This design was run with modified .lib files in place of the original ASAP7 PDK's. Gate delays, capacitances and power were changed (see the excerpt below), so these are not the results of the original ASAP7. The PDK's .lef, .gds and wire RC files are unchanged.

$ cat src/rtl/alu_issue_ctrl_if.sv
// Command, ALU-drive and status bundle for alu_issue_ctrl.
// slave is the controller side, master is the upstream/ALU/observer side.
interface alu_issue_ctrl_if;
  // Handshake: a command transfers on a rising clk edge where cmd_valid && cmd_ready;
  // the upstream holds cmd_valid and the command fields stable until that edge,
  // and cmd_ready never depends on cmd_valid.
  logic       cmd_valid;
  logic       cmd_ready;
  logic [7:0] cmd_op;
  logic [1:0] cmd_dst;
  logic [1:0] cmd_src_a;
  logic [1:0] cmd_src_b;
  logic       cmd_use_imm;
  logic [7:0] cmd_imm;

  logic [7:0] alu_A;
  logic [7:0] alu_B;
  logic [7:0] alu_Selector;
  logic [7:0] alu_X;
  logic [7:0] alu_Flags;

  logic [7:0] flags_q;
  logic       done;
  logic       err;
  logic [1:0] rd_sel;
  logic [7:0] rd_data;

  modport slave (
    input  cmd_valid, cmd_op, cmd_dst, cmd_src_a, cmd_src_b, cmd_use_imm, cmd_imm,
    input  alu_X, alu_Flags, rd_sel,
    output cmd_ready, alu_A, alu_B, alu_Selector, flags_q, done, err, rd_data
  );

  modport master (
    output cmd_valid, cmd_op, cmd_dst, cmd_src_a, cmd_src_b, cmd_use_imm, cmd_imm,
    output alu_X, alu_Flags, rd_sel,
    input  cmd_ready, alu_A, alu_B, alu_Selector, flags_q, done, err, rd_data
  );
endinterface

$ cat src/rtl/alu_issue_ctrl.sv
// Issue controller for an external combinational 8-bit ALU: latches a command,
// drives the ALU for one cycle, commits result/flags to a 4x8 register file.
module alu_issue_ctrl (
  input  logic                 clk,
  input  logic                 rst,
  alu_issue_ctrl_if.slave      bus,
  output logic [1:0]           dbg_state
);

  typedef enum logic [1:0] {
    IDLE  = 2'd0,
    ISSUE = 2'd1,
    DONE  = 2'd2
  } state_e;

  localparam logic [7:0] OP_DIV = 8'h04;
  localparam logic [7:0] OP_REM = 8'h05;
  localparam logic [7:0] OP_CMP = 8'h0F;
  localparam logic [7:0] OP_MOV = 8'h80;

  state_e          state_q, state_d;
  logic [3:0][7:0] rf_q, rf_d;
  logic [7:0]      op_q, op_d;
  logic [7:0]      a_q, a_d;
  logic [7:0]      b_q, b_d;
  logic [1:0]      dst_q, dst_d;
  logic [7:0]      flags_q, flags_d;
  logic            done_q, done_d;
  logic            err_q, err_d;

  logic            accept;
  logic            op_legal;
  logic            div_zero;
  logic            reject;

  assign bus.cmd_ready = (state_q == IDLE) && !rst;
  assign accept        = bus.cmd_valid && bus.cmd_ready;

  // The latched op/operand registers are the ALU drive registers: loaded on
  // accept, cleared when ISSUE ends, so the ALU inputs read 0x00 outside ISSUE.
  assign bus.alu_Selector = op_q;
  assign bus.alu_A        = a_q;
  assign bus.alu_B        = b_q;
  assign bus.flags_q      = flags_q;
  assign bus.done         = done_q;
  assign bus.err          = err_q;
  assign bus.rd_data      = rf_q[bus.rd_sel];
  assign dbg_state        = state_q;

  assign op_legal = ((op_q >= 8'h01) && (op_q <= 8'h0F)) || (op_q == OP_MOV);
  assign div_zero = ((op_q == OP_DIV) || (op_q == OP_REM)) && (b_q == 8'h00);
  assign reject   = !op_legal || div_zero;

  always_comb begin
    state_d = state_q;
    rf_d    = rf_q;
    op_d    = op_q;
    a_d     = a_q;
    b_d     = b_q;
    dst_d   = dst_q;
    flags_d = flags_q;
    done_d  = 1'b0;
    err_d   = 1'b0;
    case (state_q)
      IDLE: begin
        if (accept) begin
          op_d    = bus.cmd_op;
          dst_d   = bus.cmd_dst;
          a_d     = rf_q[bus.cmd_src_a];
          b_d     = bus.cmd_use_imm ? bus.cmd_imm : rf_q[bus.cmd_src_b];
          state_d = ISSUE;
        end
      end
      ISSUE: begin
        if (!reject) begin
          flags_d = bus.alu_Flags;
          // Compare only sets flags; its ALU result is discarded.
          if (op_q != OP_CMP) begin
            rf_d[dst_q] = bus.alu_X;
          end
        end
        err_d   = reject;
        done_d  = 1'b1;
        op_d    = 8'h00;
        a_d     = 8'h00;
        b_d     = 8'h00;
        state_d = DONE;
      end
      DONE: begin
        state_d = IDLE;
      end
      default: begin
        state_d = IDLE;
      end
    endcase
  end

  always_ff @(posedge clk or posedge rst) begin
    if (rst) begin
      state_q <= IDLE;
      rf_q    <= '0;
      op_q    <= 8'h00;
      a_q     <= 8'h00;
      b_q     <= 8'h00;
      dst_q   <= 2'd0;
      flags_q <= 8'h00;
      done_q  <= 1'b0;
      err_q   <= 1'b0;
    end else begin
      state_q <= state_d;
      rf_q    <= rf_d;
      op_q    <= op_d;
      a_q     <= a_d;
      b_q     <= b_d;
      dst_q   <= dst_d;
      flags_q <= flags_d;
      done_q  <= done_d;
      err_q   <= err_d;
    end
  end

endmodule

$ cat src/flat_wrapper.sv
// flat-port wrapper written by rule: the top's interface ports become plain ports
module alu_issue_ctrl_flat 
  (clk, rst, dbg_state, bus_cmd_valid, bus_cmd_op, bus_cmd_dst, bus_cmd_src_a, bus_cmd_src_b, bus_cmd_use_imm, bus_cmd_imm, bus_alu_X, bus_alu_Flags, bus_rd_sel, bus_cmd_ready, bus_alu_A, bus_alu_B, bus_alu_Selector, bus_flags_q, bus_done, bus_err, bus_rd_data);
  alu_issue_ctrl_if bus_i ();
  input  logic clk;
  input  logic rst;
  output logic [1:0] dbg_state;
  input wire logic [$bits(bus_i.cmd_valid)-1:0] bus_cmd_valid;
  input wire logic [$bits(bus_i.cmd_op)-1:0] bus_cmd_op;
  input wire logic [$bits(bus_i.cmd_dst)-1:0] bus_cmd_dst;
  input wire logic [$bits(bus_i.cmd_src_a)-1:0] bus_cmd_src_a;
  input wire logic [$bits(bus_i.cmd_src_b)-1:0] bus_cmd_src_b;
  input wire logic [$bits(bus_i.cmd_use_imm)-1:0] bus_cmd_use_imm;
  input wire logic [$bits(bus_i.cmd_imm)-1:0] bus_cmd_imm;
  input wire logic [$bits(bus_i.alu_X)-1:0] bus_alu_X;
  input wire logic [$bits(bus_i.alu_Flags)-1:0] bus_alu_Flags;
  input wire logic [$bits(bus_i.rd_sel)-1:0] bus_rd_sel;
  output wire logic [$bits(bus_i.cmd_ready)-1:0] bus_cmd_ready;
  output wire logic [$bits(bus_i.alu_A)-1:0] bus_alu_A;
  output wire logic [$bits(bus_i.alu_B)-1:0] bus_alu_B;
  output wire logic [$bits(bus_i.alu_Selector)-1:0] bus_alu_Selector;
  output wire logic [$bits(bus_i.flags_q)-1:0] bus_flags_q;
  output wire logic [$bits(bus_i.done)-1:0] bus_done;
  output wire logic [$bits(bus_i.err)-1:0] bus_err;
  output wire logic [$bits(bus_i.rd_data)-1:0] bus_rd_data;
  assign bus_i.cmd_valid = bus_cmd_valid;
  assign bus_i.cmd_op = bus_cmd_op;
  assign bus_i.cmd_dst = bus_cmd_dst;
  assign bus_i.cmd_src_a = bus_cmd_src_a;
  assign bus_i.cmd_src_b = bus_cmd_src_b;
  assign bus_i.cmd_use_imm = bus_cmd_use_imm;
  assign bus_i.cmd_imm = bus_cmd_imm;
  assign bus_i.alu_X = bus_alu_X;
  assign bus_i.alu_Flags = bus_alu_Flags;
  assign bus_i.rd_sel = bus_rd_sel;
  assign bus_cmd_ready = bus_i.cmd_ready;
  assign bus_alu_A = bus_i.alu_A;
  assign bus_alu_B = bus_i.alu_B;
  assign bus_alu_Selector = bus_i.alu_Selector;
  assign bus_flags_q = bus_i.flags_q;
  assign bus_done = bus_i.done;
  assign bus_err = bus_i.err;
  assign bus_rd_data = bus_i.rd_data;
  alu_issue_ctrl u_core (.clk(clk), .rst(rst), .bus(bus_i), .dbg_state(dbg_state));
endmodule
$ cat config.mk
export PLATFORM = asap7
export DESIGN_NAME = alu_issue_ctrl_flat
export DESIGN_NICKNAME = d
export VERILOG_FILES = /design/src/rtl/alu_issue_ctrl_if.sv /design/src/rtl/alu_issue_ctrl.sv /design/src/flat_wrapper.sv
export SDC_FILE = /design/constraint.sdc
export NUM_CORES = 1
export LEC_CHECK = 0
export BUFFER_PORTS_ARGS = -buffer_cell BUFx2_ASAP7_75t_R
export CAP_MARGIN = 20
export CORE_AREA = 1.2 1.2 11.7 11.9
export CORNER = WC
export DETAILED_ROUTE_END_ITERATION = 8
export DIE_AREA = 0 0 12.9 13.1
export GPL_TIMING_DRIVEN = 0
export PLACE_DENSITY = 0.84
export SLEW_MARGIN = 0
export SYNTH_ARGS = -nofsm -noshare
export SYNTH_HDL_FRONTEND = slang
export SYNTH_SLANG_ARGS = --single-unit
export WC_NLDM_LIB_FILES = /design/modified/asap7sc7p5t_AO_RVT_SS_nldm_211120.lib /design/modified/asap7sc7p5t_INVBUF_RVT_SS_nldm_220122.lib /design/modified/asap7sc7p5t_OA_RVT_SS_nldm_211120.lib /design/modified/asap7sc7p5t_SIMPLE_RVT_SS_nldm_211120.lib /design/modified/asap7sc7p5t_SEQ_RVT_SS_nldm_220123.lib
$ cat constraint.sdc
# times in ps, capacitances in fF
create_clock -name clk -period 1629 [get_ports clk]
set_input_delay 407.25 -clock clk [delete_from_list [all_inputs] [get_ports clk]]
set_output_delay 407.25 -clock clk [all_outputs]
set_load 1 [all_outputs]
$ cat asap7_excerpts/config.mk
# From asap7/config.mk (excerpt)
# A value set with ?= is a default, which the design's own settings replace.
export DONT_USE_CELLS          = *x1p*_ASAP7* *xp*_ASAP7*
export DONT_USE_CELLS          += SDF* ICG*
export MIN_ROUTING_LAYER       ?= M2
export MIN_CLK_ROUTING_LAYER   ?= M4
export MAX_ROUTING_LAYER       ?= M7
$ cat asap7_excerpts/tech.lef
# From asap7/lef/asap7_tech_1x_201209.lef (excerpt)
LAYER M1
  TYPE ROUTING ;
  DIRECTION VERTICAL ;
  PITCH 0.036 ;
  WIDTH 0.018 ;
END M1
LAYER M2
  TYPE ROUTING ;
  DIRECTION HORIZONTAL ;
  WIDTH 0.018 ;
  PITCH 0.045 0.036 ;
END M2
LAYER M3
  TYPE ROUTING ;
  DIRECTION VERTICAL ;
  PITCH 0.036 ;
  WIDTH 0.018 ;
END M3
LAYER M4
  TYPE ROUTING ;
  DIRECTION HORIZONTAL ;
  PITCH 0.048 ;
  WIDTH 0.024 ;
END M4
LAYER M5
  TYPE ROUTING ;
  DIRECTION VERTICAL ;
  PITCH 0.048 ;
  WIDTH 0.024 ;
END M5
LAYER M6
  TYPE ROUTING ;
  DIRECTION HORIZONTAL ;
  PITCH 0.064 ;
  WIDTH 0.032 ;
END M6
LAYER M7
  TYPE ROUTING ;
  DIRECTION VERTICAL ;
  PITCH 0.064 ;
  WIDTH 0.032 ;
  TYPE ROUTING ;
  DIRECTION VERTICAL ;
END M7
# From asap7/lef/asap7sc7p5t_28_R_1x_220121a.lef (excerpt)
SITE asap7sc7p5t
  CLASS CORE ;
  SIZE 0.054 BY 0.270 ;
END asap7sc7p5t
$ cat asap7_excerpts/setRC.tcl
# From asap7/setRC.tcl (excerpt)
# kohm/um and fF/um, for estimates until the routed wires are extracted.
set_layer_rc -layer M2 -resistance 4.62311E-02 -capacitance 1.84542E-01
set_layer_rc -layer M3 -resistance 3.63251E-02 -capacitance 1.53955E-01
set_layer_rc -layer M4 -resistance 2.03083E-02 -capacitance 1.89434E-01
set_layer_rc -layer M5 -resistance 1.93005E-02 -capacitance 1.71593E-01
set_layer_rc -layer M6 -resistance 1.18619E-02 -capacitance 1.76146E-01
set_layer_rc -layer M7 -resistance 1.25311E-02 -capacitance 1.47030E-01
set_wire_rc -signal -resistance 3.23151E-02 -capacitance 1.73323E-01
set_wire_rc -clock -resistance 5.13971E-02 -capacitance 1.44549E-01
$ cat asap7_excerpts/modified/cells.lib
/* modified .lib (not the original values) */
/* Excerpt of the modified library that the flow read. Cells: for some kinds of gate, the type with
   the most total area after synthesis of the first run. It also covers part of the worst setup path
   after synthesis of the first run. Some of that path's arcs have their delay table, with only the
   index points near the path's slews and loads. Further tables are examples, with their first few
   index points only. Units and nominal conditions, the same in each file, are given once. Other
   cells, attributes and tables are omitted. */
/* /design/modified/asap7sc7p5t_AO_RVT_SS_nldm_211120.lib (modified) */
library (asap7sc7p5t_AO_RVT_SS_nldm_211120) {
  delay_model : table_lookup;
  capacitive_load_unit (1,ff);
  leakage_power_unit : "1pW";
  time_unit : "1ps";
  voltage_unit : "1V";
  input_threshold_pct_fall : 50;
  input_threshold_pct_rise : 50;
  nom_voltage : 0.63;
  output_threshold_pct_fall : 50;
  output_threshold_pct_rise : 50;
  slew_lower_threshold_pct_fall : 10;
  slew_lower_threshold_pct_rise : 10;
  slew_upper_threshold_pct_fall : 90;
  slew_upper_threshold_pct_rise : 90;
  lu_table_template (delay_template_7x7_x1) {
    variable_1 : input_net_transition;
    variable_2 : total_output_net_capacitance;
  }
  power_lut_template (power_template_7x7_x1) {
    variable_1 : input_transition_time;
    variable_2 : total_output_net_capacitance;
  }
  cell (AO21x1_ASAP7_75t_R) {
    area : 0.08748;
    leakage_power () {
      value : 3972.97;
    }
    pin (Y) {
      direction : output;
      function : "(A1 * A2) + (B)";
      max_capacitance : 46.08;
      timing () {
        related_pin : "A1";
        timing_sense : positive_unate;
        timing_type : combinational;
        cell_rise (delay_template_7x7_x1) {
          index_1 ("5, 10");
          index_2 ("0.72, 1.44");
          values ( \
            "30.9083, 37.4854", \
            "32.49, 39.071" \
          );
        }
      }
      internal_power () {
        related_pin : "B";
        when : "(!A1 * !A2)";
        rise_power (power_template_7x7_x1) {
          index_1 ("5, 10, 20");
          index_2 ("0.72, 1.44, 2.88");
          values ( \
            "0.0627512, 0.0648098, 0.066383", \
            "0.0609335, 0.0630717, 0.0647936", \
            "0.0575915, 0.0594834, 0.0616256" \
          );
        }
      }
    }
    pin (A1) {
      direction : input;
      capacitance : 0.44762;
    }
    pin (A2) {
      direction : input;
      capacitance : 0.459579;
    }
    pin (B) {
      direction : input;
      capacitance : 0.460353;
    }
  }
}
/* /design/modified/asap7sc7p5t_INVBUF_RVT_SS_nldm_220122.lib (modified) */
library (asap7sc7p5t_INVBUF_RVT_SS_nldm_211120) {
  lu_table_template (delay_template_7x7_x1) {
    variable_1 : input_net_transition;
    variable_2 : total_output_net_capacitance;
  }
  cell (BUFx2_ASAP7_75t_R) {
    area : 0.0729;
    leakage_power () {
      value : 4526.16;
    }
    pin (Y) {
      direction : output;
      function : "A";
      max_capacitance : 92.16;
      timing () {
        related_pin : "A";
        timing_sense : positive_unate;
        timing_type : combinational;
        cell_rise (delay_template_7x7_x1) {
          index_1 ("20, 40, 80");
          index_2 ("1.44, 2.88, 5.76");
          values ( \
            "33.7836, 39.7426, 50.6691", \
            "41.4733, 47.4554, 58.3921", \
            "52.9897, 59.1402, 70.2202" \
          );
        }
      }
    }
    pin (A) {
      direction : input;
      capacitance : 0.511565;
    }
  }
  cell (INVx1_ASAP7_75t_R) {
    area : 0.04374;
    leakage_power () {
      value : 968.806;
    }
    pin (Y) {
      direction : output;
      function : "!A";
      max_capacitance : 46.08;
      timing () {
        related_pin : "A";
        timing_sense : negative_unate;
        timing_type : combinational;
        cell_rise (delay_template_7x7_x1) {
          index_1 ("5, 10");
          index_2 ("23.04, 46.08");
          values ( \
            "128.277, 251.846", \
            "129.756, 253.342" \
          );
        }
      }
    }
    pin (A) {
      direction : input;
      capacitance : 0.578766;
    }
  }
}
/* /design/modified/asap7sc7p5t_OA_RVT_SS_nldm_211120.lib (modified) */
library (asap7sc7p5t_OA_RVT_SS_nldm_211120) {
  lu_table_template (delay_template_7x7_x1) {
    variable_1 : input_net_transition;
    variable_2 : total_output_net_capacitance;
  }
  power_lut_template (power_template_7x7_x1) {
    variable_1 : input_transition_time;
    variable_2 : total_output_net_capacitance;
  }
  cell (OA211x2_ASAP7_75t_R) {
    area : 0.11664;
    leakage_power () {
      value : 4085.39;
    }
    pin (Y) {
      direction : output;
      function : "(A1 * B * C) + (A2 * B * C)";
      max_capacitance : 92.16;
      timing () {
        related_pin : "A1";
        timing_sense : positive_unate;
        timing_type : combinational;
        cell_rise (delay_template_7x7_x1) {
          index_1 ("5, 10, 20");
          index_2 ("1.44, 2.88");
          values ( \
            "32.1588, 37.7046", \
            "33.3382, 38.8704", \
            "35.8553, 41.4037" \
          );
        }
      }
      internal_power () {
        related_pin : "C";
        when : "(!A1 * A2 * B)";
        rise_power (power_template_7x7_x1) {
          index_1 ("5, 10");
          index_2 ("1.44, 2.88, 5.76");
          values ( \
            "0.111037, 0.113947, 0.118084", \
            "0.110515, 0.113433, 0.117609" \
          );
        }
      }
    }
    pin (A1) {
      direction : input;
      capacitance : 0.330338;
    }
    pin (A2) {
      direction : input;
      capacitance : 0.351424;
    }
    pin (B) {
      direction : input;
      capacitance : 0.266408;
    }
    pin (C) {
      direction : input;
      capacitance : 0.273864;
    }
  }
}
/* /design/modified/asap7sc7p5t_SIMPLE_RVT_SS_nldm_211120.lib (modified) */
library (asap7sc7p5t_SIMPLE_RVT_SS_nldm_211120) {
  lu_table_template (delay_template_7x7_x1) {
    variable_1 : input_net_transition;
    variable_2 : total_output_net_capacitance;
  }
  cell (AND3x1_ASAP7_75t_R) {
    area : 0.08748;
    pin (Y) {
      direction : output;
      function : "(A * B * C)";
      max_capacitance : 46.08;
      timing () {
        related_pin : "C";
        timing_sense : positive_unate;
        timing_type : combinational;
        cell_rise (delay_template_7x7_x1) {
          index_1 ("80, 160, 320");
          index_2 ("0.72, 1.44");
          values ( \
            "44.5007, 50.1952", \
            "53.269, 59.23", \
            "65.8136, 72.277" \
          );
        }
      }
    }
    pin (A) {
      direction : input;
      capacitance : 0.411501;
    }
    pin (B) {
      direction : input;
      capacitance : 0.38335;
    }
    pin (C) {
      direction : input;
      capacitance : 0.382757;
    }
  }
  cell (AND4x1_ASAP7_75t_R) {
    area : 0.10206;
    leakage_power () {
      value : 1964.43;
    }
    pin (Y) {
      direction : output;
      function : "(A * B * C * D)";
      max_capacitance : 46.08;
    }
    pin (A) {
      direction : input;
      capacitance : 0.414796;
    }
    pin (B) {
      direction : input;
      capacitance : 0.383206;
    }
    pin (C) {
      direction : input;
      capacitance : 0.380482;
    }
    pin (D) {
      direction : input;
      capacitance : 0.394861;
    }
  }
  cell (NAND2x1_ASAP7_75t_R) {
    area : 0.08748;
    leakage_power () {
      value : 1713.43;
    }
    pin (Y) {
      direction : output;
      function : "(!A) + (!B)";
      max_capacitance : 46.08;
      timing () {
        related_pin : "A";
        timing_sense : negative_unate;
        timing_type : combinational;
        cell_rise (delay_template_7x7_x1) {
          index_1 ("5, 10, 20");
          index_2 ("0.72, 1.44");
          values ( \
            "19.1722, 25.2514", \
            "21.2781, 27.4095", \
            "25.8092, 31.9034" \
          );
        }
      }
    }
    pin (A) {
      direction : input;
      capacitance : 0.813911;
    }
    pin (B) {
      direction : input;
      capacitance : 0.813511;
    }
  }
  cell (NOR2x1_ASAP7_75t_R) {
    area : 0.08748;
    leakage_power () {
      value : 2258.73;
    }
    pin (Y) {
      direction : output;
      function : "(!A * !B)";
      max_capacitance : 46.08;
      timing () {
        related_pin : "A";
        timing_sense : negative_unate;
        timing_type : combinational;
        cell_rise (delay_template_7x7_x1) {
          index_1 ("5, 10, 20");
          index_2 ("0.72, 1.44, 2.88");
          values ( \
            "13.108, 17.4791, 26.1259", \
            "14.6422, 19.0457, 27.728", \
            "17.2981, 21.7345, 30.4696" \
          );
        }
      }
    }
    pin (A) {
      direction : input;
      capacitance : 0.667546;
    }
    pin (B) {
      direction : input;
      capacitance : 0.678514;
    }
  }
  cell (OR3x1_ASAP7_75t_R) {
    area : 0.08748;
    leakage_power () {
      value : 2944.26;
    }
    pin (Y) {
      direction : output;
      function : "(A) + (B) + (C)";
      max_capacitance : 46.08;
      timing () {
        related_pin : "A";
        timing_sense : positive_unate;
        timing_type : combinational;
        cell_rise (delay_template_7x7_x1) {
          index_1 ("5, 10, 20");
          index_2 ("0.72, 1.44, 2.88");
          values ( \
            "22.3309, 27.9881, 38.8286", \
            "24.3554, 30.0404, 40.9319", \
            "28.3926, 34.0475, 44.8152" \
          );
        }
      }
    }
    pin (A) {
      direction : input;
      capacitance : 0.422868;
    }
    pin (B) {
      direction : input;
      capacitance : 0.393395;
    }
    pin (C) {
      direction : input;
      capacitance : 0.393796;
    }
  }
  cell (TIEHIx1_ASAP7_75t_R) {
    area : 0.04374;
    leakage_power () {
      value : 1.78306;
    }
    pin (H) {
      direction : output;
      function : "1";
    }
  }
}
/* /design/modified/asap7sc7p5t_SEQ_RVT_SS_nldm_220123.lib (modified) */
library (asap7sc7p5t_SEQ_RVT_SS_nldm_220123) {
  lu_table_template (delay_template_7x7) {
    variable_1 : input_net_transition;
    variable_2 : total_output_net_capacitance;
  }
  power_lut_template (passive_power_template_7x1) {
    variable_1 : input_transition_time;
  }
  cell (DFFASRHQNx1_ASAP7_75t_R) {
    area : 0.37908;
    leakage_power () {
      value : 10051;
    }
    pin (QN) {
      direction : output;
      function : "IQN";
      max_capacitance : 46.08;
      timing () {
        related_pin : "CLK";
        timing_sense : non_unate;
        timing_type : rising_edge;
        cell_rise (delay_template_7x7) {
          index_1 ("5, 10, 20");
          index_2 ("0.72, 1.44");
          values ( \
            "61.083, 67.6689", \
            "62.575, 69.1729", \
            "65.5868, 72.191" \
          );
        }
      }
    }
    pin (CLK) {
      direction : input;
      capacitance : 0.355865;
      internal_power () {
        when : "(!D * !RESETN * !SETN * !QN)";
        rise_power (passive_power_template_7x1) {
          index_1 ("5, 10, 20");
          values ( \
            "0.197409, 0.195947, 0.193632" \
          );
        }
      }
    }
    pin (D) {
      direction : input;
      capacitance : 0.432805;
    }
    pin (RESETN) {
      direction : input;
      capacitance : 0.5773;
    }
    pin (SETN) {
      direction : input;
      capacitance : 0.841656;
    }
    ff (IQN,IQNN) {
      clear : "!SETN";
      clocked_on : "CLK";
      next_state : "!D";
      preset : "!RESETN";
    }
  }
}
# results with the modified .lib
======== Word-level counts from Yosys, hierarchy flattened ========
Index checks and enable logic that the tools add are counted.
cells by class
  order comparisons ....................... 7
  equal/unequal tests ..................... 6
  muxes and demuxes ....................... 20
  bitwise gates (word level) .............. 1
  reduce and logical (&&, ||, !) cells .... 17
operators with widths
  operator                                                     count
  two-way mux 8 bit                                            8
  binary-select mux 8 bit (select 2 bit)                       3
  case mux 8 bit (2 select lines)                              3
  bitwise mux 32 bit                                           1
  demux 8 bit (select 2 bit)                                   1
  == test 8 x 3 -> 1 bit (second input constant)               2
  less-than comparator 2 x 3 -> 1 bit (second input constant)  4
  == test 8 bit (second input constant)                        1
  >= comparator 8 x 1 -> 1 bit (second input constant)         1
  <= comparator 8 x 4 -> 1 bit (second input constant)         1
  logical NOT 8 bit                                            1
  != test 8 x 4 -> 1 bit (second input constant)               1
  AND reduction 2 bit                                          3
  logical AND 1 bit                                            5
  case mux 2 bit (2 select lines)                              1
  logical OR 1 bit                                             3
  AND reduction 3 bit                                          1
  == test 2 x 1 -> 1 bit (second input constant)               1
  >= comparator 2 x 1 -> 1 bit (second input constant)         1
  logical NOT 1 bit                                            2
  logical NOT 2 bit                                            1
  two-way mux 1 bit                                            2
  two-way mux 2 bit                                            1
  != test 2 x 1 -> 1 bit (second input constant)               1
  2 further kinds                                              2
storage, ports and cells
  register bits ........................... 70
  input port bits ......................... 44
  output and inout port bits .............. 45
  logic and storage cells ................. 63

======== Longest topological paths before layout ========
Gate-level depths: netlist of the first run.
  word-level depth ........................ 7
  mapped depth ............................ 8
  mapped depth without buffers ............ 6

======== Least setup slack after synthesis of the first run ========
No wires, ideal clock.
  path kind ............................... in2out
  from .................................... input rst
  to ...................................... output bus_cmd_ready
  arrival time ............................ 803.5 ps
  data required time ...................... 1221.8 ps
  slack ................................... 418.2 ps
  cell stages on the path ................. 4
  buffers on the path ..................... 2
  cell sequence ........................... INVx1 > AND3x1 > BUFx2 > BUFx2
between the ends
  longest elaborated chain between the ends .. 2
ends and longest elaborated chain
  item                RTL line              text
  start: declaration  flat_wrapper.sv:6     input logic rst;
  logical NOT 1 bit   alu_issue_ctrl.sv:36  assign bus.cmd_ready = (state_q == IDLE) && !rst;
  logical AND 1 bit   alu_issue_ctrl.sv:36
  end: declaration    flat_wrapper.sv:18    output wire logic [$bits(bus_i.cmd_ready)-1:0] bus_cmd_ready;
No other way between the ends.

======== Worst setup path after layout of the first run ========
Ends and elaborated chain as after synthesis.

======== Cells and area after synthesis of the first run, for the excerpt's cell types ========
instances and area
  library cell      count  area (µm²)
  DFFASRHQNx1       70     26.536
  AO21x1            65     5.686
  OA211x2           40     4.666
  BUFx2             57     4.155
  NAND2x1           45     3.937
  INVx1             77     3.368
  NOR2x1            17     1.487
  OR3x1             17     1.487
  AND4x1            5      0.510
  AND3x1            2      0.175
  TIEHIx1           1      0.044
  other types (14)  101    11.824
  all cells         497    63.875

======== Cell delays on the worst setup path before layout of the first run ========
No wires, ideal clock.
launch
  path kind ............................... in2out
  arrival at the input port ............... 407.2 ps
arcs
  library cell  arc     edge in and out  input slew (ps)  fanout  load (fF)  arc delay (ps)  arrival at the output (ps)
  INVx1         A to Y  fall to rise     0.0              71      40.79      222.0           629.3
  AND3x1        C to Y  rise to rise     486.2            1       0.51       76.8            706.1
  BUFx2         A to Y  rise to rise     26.2             9       3.95       46.2            752.3
  BUFx2         A to Y  rise to rise     38.4             10      4.04       51.2            803.5
at the end point
  arrival time ............................ 803.5 ps
  data required time ...................... 1221.8 ps
  slack ................................... 418.2 ps

# results with the modified .lib
==> qor.txt, run 1 <==
Slew at the pin closest to its max-slew limit - 136.0 ps
Net count of the finished layout - 711
Maximum net fanout on the critical path - 27
Hold/Removal Path Class - register to register
M3 track demand over resource in global routing - 21.25%
Sum Neg Setup Slack - 0 ps
Boundary Pins - 89
Kind of critical path - input pin to output port
CTS H-Tree Depth - 3
CTS tree - done
Slew HR - 57.50%
Fraction of registers with async set/reset - 100.0%
Hold depth - 2
Count of standard-cell rows - 39
Area of the core region - 109.7 µm²
Dominant cell type by area after synthesis - DFFASRHQNx1
Layout overhead on the synthesized area - 21.50%
Worst vdd rail ir drop - 891.5 µV
CTS root buffer - BUFx2
Overall fraction of global-route tracks in use - 9.991%
Overflow left after global routing - 0
First-iteration detailed-routing DRC count - 134
Antenna Cells - 0
Internal power summed over all cells - 109.6 µW
Layer carrying the most global-route usage - M2
Effective utilization at floorplan - 58.20%
Clock latency on the worst-skew pair - 109 ps
Power per standard cell area - 2166 nW/µm²
Filler Cells Inserted - 612
Die Wd - 12.90 µm
Switch share - 33.74%
Status - finished clean
Average cell area after synthesis - 0.1285 µm²
Final Critical Period - 1109 ps
Portion of the post-synthesis area used by sequential elements - 41.54%
Post-cts repair resize count - 0
Cts bufs inserted - 9
Number of vias per cell - 6.677
Setup repair after global routing missed its margin - no
Maximum number of buffers from clock root to sink - 2
Library cell with the highest instance count after synthesis - INVx1
Most frequent cells after synthesis - INVx1, DFFASRHQNx1, AO21x1
Number of warnings reported in the yosys synthesis log - 1
Setup violations, final - 0
NetSw - 56.71 µW
Worst endpoint data arrival time - 702 ps
First-pass iteration count of the detailed router - 4
Worst r2r path cells - 7
Die Outline Area - 169.0 µm²
Clock Pin Slew Worst Setup and Hold Paths - 54 ps
Synth Flop Type - DFFASRHQNx1
Final routed DRC violation total - 0
Share of final-layout standard cells stronger than drive strength 1 - 40.92%
Final worst path period share - 68.09%
Number of max-slew violations in the final report - 0
Setup fix buffers added after clock tree synthesis - 0
Number of buffer cells added on primary ports - 88
Data required time of the critical path - 1222 ps
Maximum number of pins on one net before global-route repair - 28
CP startpoint kind - input pin
Portion of total power attributed to combinational logic - 49.4%
Portion of total power attributed to the clock network - 12.8%
Via count of the first global-routing pass - 4,649
Total Power Consumption - 168.1 µW
Final hold slack - 98.15 ps
Nature of the critical path endpoint - output port
Static leakage power - 1.743 µW
Vias - 5,008
Detail Placement HPWL - 1125 µm
CTS Sinks - 70
M2 GRT Util - 21.67%
Cells after synthesis - 497
Area share of the largest cell type after synthesis - 41.54%
Wire length of the first global-routing pass - 2174 µm
Reported max-cap violation count - 0
Synthesized cell area - 63.88 µm²
End-of-flow core utilization - 70.72%
Worst clock skew - 9.079 ps
Antenna violation net count after detailed routing - 0
Synthesis-stage register bit count - 70
Synth top area cells - DFFASRHQNx1, AO21x1, OA211x2
Cts-stage hold buffer count - 0
Fmax achieved - 0.9016 GHz
Routed length per placed instance - 1.831 µm
RD Place Congestion - 0.5711
Global-route M4 utilization - 2.525%
Unique cell type count in the Yosys netlist - 25
Fraction of power consumed by sequential logic - 37.8%
Hold violation count in the final report - 0
Final routed wirelength across all metal layers - 1373 µm
Die Span Y - 13.10 µm
[state kept, by name, indices dropped and copies added (netlist names), 2 cells and up]
| signal | cells |
|---|---|
| u_core.bus.alu_A | 8 |
| u_core.bus.alu_B | 8 |
| u_core.bus.alu_Selector | 8 |
| u_core.bus.flags_q | 8 |
| u_core.dbg_state | 2 |
| u_core.dst_q | 2 |
| u_core.rf_q | 32 |
[per-layer routing]
layer  share of wire, %  vias to the layer above  wire length [µm]
M7                    0                        -                 0
M6                    0                        0                 0
M5                  4.1                        0                56
M4                   11                       65               154
M3                   51                      343               701
M2                   34                     2703               461
M1                    -                     1897                 -
[worst max-delay path: stages]
cell and delay (ps):
BUFx2 28, INVx2 61, AND3x1 50, BUFx2 48
BUFx2 60, BUFx2 44
[power by group through the flow]
stage | clock [µW] | sequential, µW | combinational (µW)
final | 21.5 | 63.4 | 83.1
after CTS | 21.8 | 63.3 | 83.2
after floorplan | 0 | 62.6 | 67.0
after global placement | 0 | 64.0 | 81.0
after global routing | 23.2 | 64.2 | 87.8
after detailed placement | 0 | 64.4 | 82.7
[path summary, 6_finish.rpt]
kind / endpoint / start / slack [ps]
setup reg to reg: u_core.rf_q[10]$_DFFE_PP0P_ / u_core.bus.alu_Selector[5]$_DFFE_PP0P_ / 1098
setup / recovery: bus_cmd_ready / rst / 520
hold reg to reg: u_core.bus.alu_B[0]$_DFFE_PP0P_ / u_core.bus.alu_B[0]$_DFFE_PP0P_ / 98
max in group asynchronous: u_core.bus.alu_B[4]$_DFFE_PP0P_ / rst / 1165
hold / removal: u_core.bus.alu_B[0]$_DFFE_PP0P_ / u_core.bus.alu_B[0]$_DFFE_PP0P_ / 98
min in group asynchronous: u_core.dst_q[0]$_DFFE_PP0P_ / rst / 332
[placed cells by master, fill, tap and decap left out, drive strengths merged]
cell type | synthesis | final
AND2 | 1 | 1
AND3 | 2 | 2
AND4 | 5 | 5
AND5 | 2 | 2
AO21 | 65 | 65
AO22 | 1 | 1
AO221 | 1 | 1
AO32 | 16 | 16
AOI22 | 1 | 1
BUF | 82 | 185
DFFASRHQN | 70 | 70
INV | 78 | 81
NAND2 | 45 | 45
NAND3 | 1 | 1
NOR2 | 17 | 17
NOR3 | 1 | 1
OA21 | 42 | 42
OA211 | 40 | 40
OR2 | 2 | 2
OR3 | 17 | 17
OR4 | 6 | 6
OR5 | 1 | 1
TIEHI | 1 | 70
[kinds of logic after synthesis]
kind of cell | after synthesis | synth area share, %
buffers and inverters | 160 | 17.58
other | 1 | 0.06848
AO/OA/AOI/OAI | 166 | 26.50
flip-flops | 70 | 41.54
AND/OR/NAND/NOR | 100 | 14.31
[per-stage QoR]
| step | cell area [µm²] | worst slack (ps) | std cells |
|---|---|---|---|
| 2_1_floorplan | 66.89 | 418.2 | 566 |
| 3_3_place_gp | 75.58 | 257.1 | 732 |
| 3_5_place_dp | 76.06 | 519.7 | 734 |
| 4_1_cts | 77.61 | 520.2 | 750 |
| 5_1_grt | 77.61 | 504.7 | 750 |
| 6_report | 77.61 | 519.9 | 750 |
[cell type report]
class	instances	area, µm²	area share [%]
Sequential cell	70	26.54	34.19
Multi-Input combinational cell	266	26.07	33.59
Buffer	82	7.800	10.05
Timing Repair Buffer	90	6.882	8.867
Inverter	78	3.441	4.434
Tie cell	70	3.062	3.945
Tap cell	78	2.274	2.931
Clock buffer	13	1.356	1.747
Clock inverter	3	0.1895	0.2442
(Power assumes the default switching activity.)
==> inputs of run 2 (changes only) <==
--- a/config.mk
+++ b/config.mk
@@ -7,12 +7,12 @@
 export LEC_CHECK = 0
 export BUFFER_PORTS_ARGS = -buffer_cell BUFx2_ASAP7_75t_R
 export CAP_MARGIN = 20
-export CORE_AREA = 1.2 1.2 11.7 11.9
+export CORE_AREA = 1.2 1.2 11.9 12.1
 export CORNER = WC
 export DETAILED_ROUTE_END_ITERATION = 8
-export DIE_AREA = 0 0 12.9 13.1
+export DIE_AREA = 0 0 13.1 13.3
 export GPL_TIMING_DRIVEN = 0
-export PLACE_DENSITY = 0.84
+export PLACE_DENSITY = 0.81
 export SLEW_MARGIN = 0
 export SYNTH_ARGS = -nofsm -noshare
 export SYNTH_HDL_FRONTEND = slang
==> constraint.sdc (replaced) <==
# times in ps, capacitances in fF
create_clock -name clk -period 1140 [get_ports clk]
set_input_delay 285 -clock clk [delete_from_list [all_inputs] [get_ports clk]]
set_output_delay 285 -clock clk [all_outputs]
set_load 1 [all_outputs]
# results with the modified .lib
==> run 2 against run 1 <==
Against the previous run: wire length rose by 2.0%; power rose by 43%; hold slack improved by 0.32 ps; design area rose by 0.24%; critical path depth rose by 2.
==> qor.txt, run 2 (same netlist as run 1, synthesis figures left out) <==
Net count of the finished layout - 712 (+0.14%)
CTS H-Tree Depth - 3 (unchanged)
Worst clock skew - 6.610 ps (-2.469 ps)
CTS tree - done
Cts-stage hold buffer count - 0 (unchanged)
Maximum number of buffers from clock root to sink - 2 (unchanged)
First-iteration detailed-routing DRC count - 143 (+6.7%)
Power per standard cell area - 3089 nW/µm² (+43%)
Final routed DRC violation total - 0 (unchanged)
Maximum number of pins on one net before global-route repair - 26 (-7.1%)
Wire length of the first global-routing pass - 2263 µm (+4.1%)
Crit path cell chain - BUFx2 > INVx2 > BUFx12 > BUFx12f > AND3x1 > BUFx2 > BUFx2 > BUFx2
CP startpoint kind - input pin
Setup violations, final - 0 (unchanged)
Max stage delay on crit path - 67 ps (+6 ps)
Die Span Y - 13.30 µm (+1.5%)
Slew at the pin closest to its max-slew limit - 93.55 ps (-42.43 ps)
Post-cts repair resize count - 0 (unchanged)
Max FFs per register - 32 (unchanged)
Vias - 5,013 (+0.10%)
Worst endpoint data arrival time - 655 ps (-47 ps)
Overflow left after global routing - 0 (unchanged)
Most frequent cell on the critical path - BUFx2
Register containing the most flip-flops in the final layout - u_core.rf_q
Cell count after placement - 735 (+0.14%)
RR Startpoint - u_core.bus.alu_Selector[5]$_DFFE_PP0P_
Path length in cells of the critical path - 8 (+2)
Post-Place Worst Slack - 197.8 ps (-321.9 ps)
Count of standard-cell rows - 39 (unchanged)
Setup fix buffers added after clock tree synthesis - 0 (unchanged)
Destination of the worst register-to-register timing path - u_core.rf_q[1]$_DFFE_PP0P_
Routed length per placed instance - 1.866 µm (+1.9%)
CTS Sinks - 70 (unchanged)
Final Critical Period - 940.1 ps
Critical path buffers and inverters - 7 (+2)
Clock latency on the worst-skew pair - 104 ps (-6 ps)
Detail Placement HPWL - 1143 µm (+1.6%)
Internal reg-to-reg setup slack - 620 ps (-478 ps)
Origin of the worst min-delay path - u_core.bus.alu_B[7]$_DFFE_PP0P_
Nature of the critical path endpoint - output port
Setup repair after global routing missed its margin - no
End-of-flow core utilization - 69.45% (-1.3 points)
Placed inst area - 76.30 µm² (+0.31%)
Final setup margin - 199.9 ps (-320.0 ps)
Worst Setup SP - rst
Status - finished clean
Number of vias per cell - 6.675 (about the same)
Antenna violation net count after detailed routing - 0 (unchanged)
Worst vdd rail ir drop - 1339 µV (+50%)
Layout overhead on the synthesized area - 21.80%
Reported max-cap violation count - 0 (unchanged)
Die Wd - 13.10 µm (+1.6%)
Static leakage power - 1.752 µW (+0.54%)
Maximum net fanout on the critical path - 25 (-7.4%)
Hold violation count in the final report - 0 (unchanged)
Number of buffer cells added on primary ports - 88 (unchanged)
Worst r2r path cells - 7 (unchanged)
Overall fraction of global-route tracks in use - 9.986% (about the same)
End point of the critical path - bus_cmd_ready
Top delay family on crit path - buffers and inverters
Slew HR - 70.76% (+13 points)
Die Outline Area - 174.2 µm² (+3.1%)
Final worst path period share - 82.47%
Cell type of the slowest stage on the worst timing path - BUFx12
RD Place Congestion - 0.5578 (-2.3%)
Antenna Cells - 0 (unchanged)
Via count of the first global-routing pass - 4,716 (+1.4%)
Sum Neg Setup Slack - 0 ps (unchanged)
Cell area after layout - 77.80 µm² (+0.24%)
Final routed wirelength across all metal layers - 1401 µm (+2.0%)
Cts bufs inserted - 9 (unchanged)
Fmax achieved - 1.064 GHz
Hold/Removal Path Class - register to register
Data required time of the critical path - 855 ps (-367 ps)
Kind of critical path - input pin to output port
Non-filler cells, final - 751 (+0.13%)
Area of the core region - 112.0 µm² (+2.1%)
Most common cell after layout, fill and taps aside - BUFx2
Clock Pin Slew Worst Setup and Hold Paths - 35 ps (-19 ps)
Boundary Pins - 89 (unchanged)
Effective utilization at floorplan - 57.02% (-1.2 points)
Share of final-layout standard cells stronger than drive strength 1 - 41.01% (+0.088 points)
Number of max-slew violations in the final report - 0 (unchanged)
First-pass iteration count of the detailed router - 4 (unchanged)
Commonest non-fill, non-tap cells in the layout - BUFx2, INVx1, DFFASRHQNx1, TIEHIx1, AO21x1
CTS root buffer - BUFx4
[run 2: cell types whose count changed in the layout (fill, tap and decap cells not counted), sizes merged]
cell and delta:
INV +1
[run 2: tightest hold or removal path: stages (launching register included)]
cell,delay [ps]
DFFASRHQNx1,69
INVx1,13
AO21x1,38
[run 2: metal layers]
layer  wire (µm)  GRT usage (%)  vias up
M7             0              0        -
M6             0              0        0
M5            54          2.780        0
M4           168          3.162       65
M3           676          19.96      354
M2           502          23.09     2695
M1             -              -     1899
[run 2: cell type report]
type / count / area (µm²)
timing repair buffer: 91 / 7.115
tap: 78 / 2.274
inverter: 78 / 3.441
clock inverter: 4 / 0.2624
sequential: 70 / 26.54
multi-input combinational: 266 / 26.07
buffer: 82 / 7.800
fill: 606 / 34.22
clock buffer: 12 / 1.239
tie: 70 / 3.062
[run 2: through the flow]
stage	total power, µW	hold WS, ps
after detailed placement	209.8	98.34
final	240.3	98.47
after CTS	239.9	98.51
after floorplan	184.5	99.32
after global routing	250.5	101.4
after global placement	207.2	97.33
[run 2: worst min-delay path by stage]
stage | endpoint | depth (start not counted)
finish | u_core.bus.alu_B[7]$_DFFE_PP0P_ | 2
global route | u_core.bus.alu_B[0]$_DFFE_PP0P_ | 2
CTS | u_core.bus.alu_B[0]$_DFFE_PP0P_ | 2
detailed placement | u_core.bus.alu_B[6]$_DFFE_PP0P_ | 2
global placement | u_core.bus.alu_B[0]$_DFFE_PP0P_ | 2
floorplan | u_core.bus.alu_B[0]$_DFFE_PP0P_ | 2
[run 2: power breakdown]
| part | switching [µW] | total, µW | internal [µW] |
|---|---|---|---|
| sequential | 16.1 | 90.7 | 74.2 |
| combinational | 47.6 | 119 | 69.6 |
| clock | 18.2 | 31.1 | 12.9 |
| total | 81.9 | 240 | 157 |
==> inputs of run 3 (changes only) <==
--- a/config.mk
+++ b/config.mk
@@ -5,14 +5,15 @@
 export SDC_FILE = /design/constraint.sdc
 export NUM_CORES = 1
 export LEC_CHECK = 0
+export ABC_AREA = 1
 export BUFFER_PORTS_ARGS = -buffer_cell BUFx2_ASAP7_75t_R
 export CAP_MARGIN = 20
-export CORE_AREA = 1.2 1.2 11.9 12.1
+export CORE_AREA = 1.2 1.2 12.4 12.6
 export CORNER = WC
 export DETAILED_ROUTE_END_ITERATION = 8
-export DIE_AREA = 0 0 13.1 13.3
+export DIE_AREA = 0 0 13.6 13.8
 export GPL_TIMING_DRIVEN = 0
-export PLACE_DENSITY = 0.81
+export PLACE_DENSITY = 0.78
 export SLEW_MARGIN = 0
 export SYNTH_ARGS = -nofsm -noshare
 export SYNTH_HDL_FRONTEND = slang
==> constraint.sdc (replaced) <==
# times in ps, capacitances in fF
create_clock -name clk -period 780 [get_ports clk]
set_input_delay 195 -clock clk [delete_from_list [all_inputs] [get_ports clk]]
set_output_delay 195 -clock clk [all_outputs]
set_load 1 [all_outputs]
# results with the modified .lib
==> run 3 against run 2 <==
Against the previous run: flip-flop and latch count stayed put; first-iteration DRC count is 6.3% lower; count of clock-buffer cells in the layout is 3 lower; register-to-register slack worse by 260 ps; largest power group is now sequential cells; largest cell class is now multi-input gates; sequential share of layout area is 0.49 points higher; core utilization is 7.2 points lower; power is 31% higher; hold slack worse by 36 ps; setup slack worse by 130 ps.
==> qor.txt, run 3 <==
Synth Flop Type - DFFASRHQNx1
Final routed wirelength across all metal layers - 1490 µm (+6.4%)
Boundary Pins - 89 (unchanged)
M3 track demand over resource in global routing - 21.12% (+1.2 points)
Share of final-layout standard cells stronger than drive strength 1 - 26.36% (-15 points)
Cts-stage hold buffer count - 0 (unchanged)
Die Wd - 13.60 µm (+3.8%)
Maximum number of buffers from clock root to sink - 2 (unchanged)
Clock Pin Slew Worst Setup and Hold Paths - 33 ps (about the same)
Internal power summed over all cells - 191.4 µW (+22%)
NetSw - 122.3 µW (+49%)
Final routed DRC violation total - 0 (unchanged)
Overflow left after global routing - 0 (unchanged)
Library cell with the highest instance count after synthesis - OAI21x1
Synthesized cell area - 63.58 µm² (-0.46%)
Fmax achieved - 1.401 GHz
Register containing the most flip-flops in the final layout - u_core.rf_q
Area share of the largest cell type after synthesis - 41.73% (+0.19 points)
Portion of the post-synthesis area used by sequential elements - 41.73% (+0.19 points)
Average cell area after synthesis - 0.1303 µm² (+1.4%)
Maximum number of pins on one net before global-route repair - 72 (+180%)
Layout overhead on the synthesized area - 20.64%
End-of-flow core utilization - 62.29% (-7.2 points)
Area of the core region - 123.1 µm² (+9.9%)
Worst r2r path cells - 10 (+3)
Max FFs per register - 32 (unchanged)
Maximum net fanout on the critical path - 10 (-60%)
Via count of the first global-routing pass - 4,624 (-2.0%)
Hold depth - 1 (-1)
Layer carrying the most global-route usage - M3
Number of max-slew violations in the final report - 0 (unchanged)
Antenna violation net count after detailed routing - 0 (unchanged)
Crit path cell chain - BUFx2 > INVx1 > BUFx2 > AO21x1 > AO21x1 > NAND2x1 > BUFx2
Max stage delay on crit path - 71 ps (+3 ps)
Sum Neg Setup Slack - 0 ps (unchanged)
Final worst path period share - 91.49%
Overall fraction of global-route tracks in use - 9.860% (-0.13 points)
Setup repair after global routing missed its margin - no
Die Outline Area - 187.7 µm² (+7.7%)
Slew HR - 19.73% (-51 points)
Worst endpoint data arrival time - 519 ps (-137 ps)
Portion of total power attributed to combinational logic - 43.1% (-6.2 points)
Hold/Removal Path Class - register to register
Antenna Cells - 0 (unchanged)
First-pass iteration count of the detailed router - 2 (-2)
Synth top area cells - DFFASRHQNx1, OAI21x1, AO21x1
Setup violations, final - 0 (unchanged)
Internal reg-to-reg setup slack - 358 ps (-262 ps)
Number of vias per cell - 6.620 (-0.83%)
Vias - 4,912 (-2.0%)
CTS H-Tree Depth - 3 (unchanged)
CTS Sinks - 70 (unchanged)
Routed length per placed instance - 2.008 µm (+7.6%)
Global-route M4 utilization - 2.982% (-0.18 points)
Most common cell after layout, fill and taps aside - BUFx2
Portion of total power attributed to the clock network - 13.4% (+0.5 points)
Synthesis-stage register bit count - 70 (unchanged)
Kind of critical path - input pin to output port
Worst clock skew - 6.736 ps (+0.1262 ps)
Final Critical Period - 713.6 ps
Slew at the pin closest to its max-slew limit - 256.8 ps (+163.3 ps)
Cell type of the slowest stage on the worst timing path - BUFx2
Most frequent cell on the critical path - BUFx2
Setup fix buffers added after clock tree synthesis - 0 (unchanged)
Fraction of registers with async set/reset - 100.0% (unchanged)
M2 GRT Util - 20.74% (-2.3 points)
Cells after synthesis - 488 (-1.8%)
Detail Placement HPWL - 1111 µm (-2.8%)
Most frequent cells after synthesis - OAI21x1, AO21x1, INVx1
Final hold slack - 62.06 ps (-36.41 ps)
Fraction of power consumed by sequential logic - 43.5% (+5.8 points)
CP startpoint kind - input pin
Cts bufs inserted - 9 (unchanged)
Hold violation count in the final report - 0 (unchanged)
Power per standard cell area - 4109 nW/µm² (+33%)
Static leakage power - 1.530 µW (-13%)
CTS root buffer - BUFx4
Data required time of the critical path - 585 ps (-270 ps)
Number of warnings reported in the yosys synthesis log - 1 (unchanged)
Effective utilization at floorplan - 51.63% (-5.4 points)
RD Place Congestion - 0.5741 (+2.9%)
CTS tree - done
Status - finished clean
Die Span Y - 13.80 µm (+3.8%)
Number of buffer cells added on primary ports - 87 (-1.1%)
Nature of the critical path endpoint - output port
Commonest non-fill, non-tap cells in the layout - BUFx2, OAI21x1, AO21x1
First-iteration detailed-routing DRC count - 134 (-6.3%)
Unique cell type count in the Yosys netlist - 23 (-8.0%)
Count of standard-cell rows - 41 (+5.1%)
Dominant cell type by area after synthesis - DFFASRHQNx1
Switch share - 38.80% (+4.7 points)
Net count of the finished layout - 699 (-1.8%)
Reported max-cap violation count - 0 (unchanged)
Clock latency on the worst-skew pair - 103 ps (about the same)
Worst vdd rail ir drop - 1898 µV (+42%)
Wire length of the first global-routing pass - 2307 µm (+1.9%)
Post-cts repair resize count - 0 (unchanged)
-- run 3: cell count changes after synthesis, sizes merged, moves of 13 or more --
cell   previous run  this run
BUF              82        26
NOR2             17        36
AO32             16         0
NAND2            45        32
AO21             65        98
OR3              17         0
OA211            40         0
OA21             42        17
OAI21             0        89
INV              78        94
AOI21             0        16
-- run 3: path summary, 6_finish.rpt --
check                                                  startpoint                                     end
setup / recovery                                    bus_rd_sel[0]                          bus_rd_data[3]
hold / removal                    u_core.bus.alu_A[0]$_DFFE_PP0P_         u_core.bus.alu_A[0]$_DFFE_PP0P_
setup reg to reg           u_core.bus.alu_Selector[1]$_DFFE_PP0P_       u_core.bus.flags_q[1]$_DFFE_PP0P_
hold reg to reg                   u_core.bus.alu_A[0]$_DFFE_PP0P_         u_core.bus.alu_A[0]$_DFFE_PP0P_
max in group asynchronous                                     rst              u_core.rf_q[2]$_DFFE_PP0P_
min in group asynchronous                                     rst  u_core.bus.alu_Selector[6]$_DFFE_PP0P_
-- run 3: metrics by stage --
stage,cells,worst slack (ps),total power (µW),area [µm²]
finish,742,66.39,315.2,76.71
global route,742,60.70,330.2,76.71
CTS,742,72.21,316.6,76.71
detailed placement,726,74.53,274.7,75.33
global placement,726,77.63,271.6,75.33
floorplan,557,206.6,242.2,66.60
-- run 3: power by group through the flow --
stage	clock network, µW	registers (µW)	logic [µW]
finish	42.3	137	136
floorplan	0	136	106
detailed placement	0	139	136
global placement	0	138	133
global route	45.9	139	145
CTS	43.4	137	136
-- run 3: logic make-up (layout without fill, tap and decap cells) --
| family | after synthesis | count (layout) | synth area share [%] |
|---|---|---|---|
| AOI/OAI and AO/OA | 221 | 221 | 35.98 |
| buffers and inverters | 120 | 223 | 10.94 |
| DFF | 70 | 70 | 41.73 |
| other | 1 | 70 | 0.06879 |
| and+or+nand+nor | 76 | 76 | 11.28 |
-- run 3: routing by layer --
metal	routed length, µm	vias to the layer above
M1	-	1840
M2	449	2604
M3	774	388
M4	192	78
M5	73	2
M6	0	0
M7	0	-
-- run 3: layout make-up --
class / count / area, µm²
fill: 711 / 46.44
multi-input combinational: 297 / 30.05
sequential: 70 / 26.54
timing repair buffer: 87 / 6.342
inverter: 94 / 4.301
tie: 70 / 3.062
buffer: 26 / 2.654
tap: 82 / 2.391
clock buffer: 9 / 0.9185
clock inverter: 7 / 0.4520
-- run 3: critical path: cells and delay by family --
| family | cells | cell delay (ps) |
|---|---|---|
| AO/OA/AOI/OAI | 2 | 103 |
| buffers and inverters | 4 | 193 |
| AND/OR/NAND/NOR | 1 | 25 |
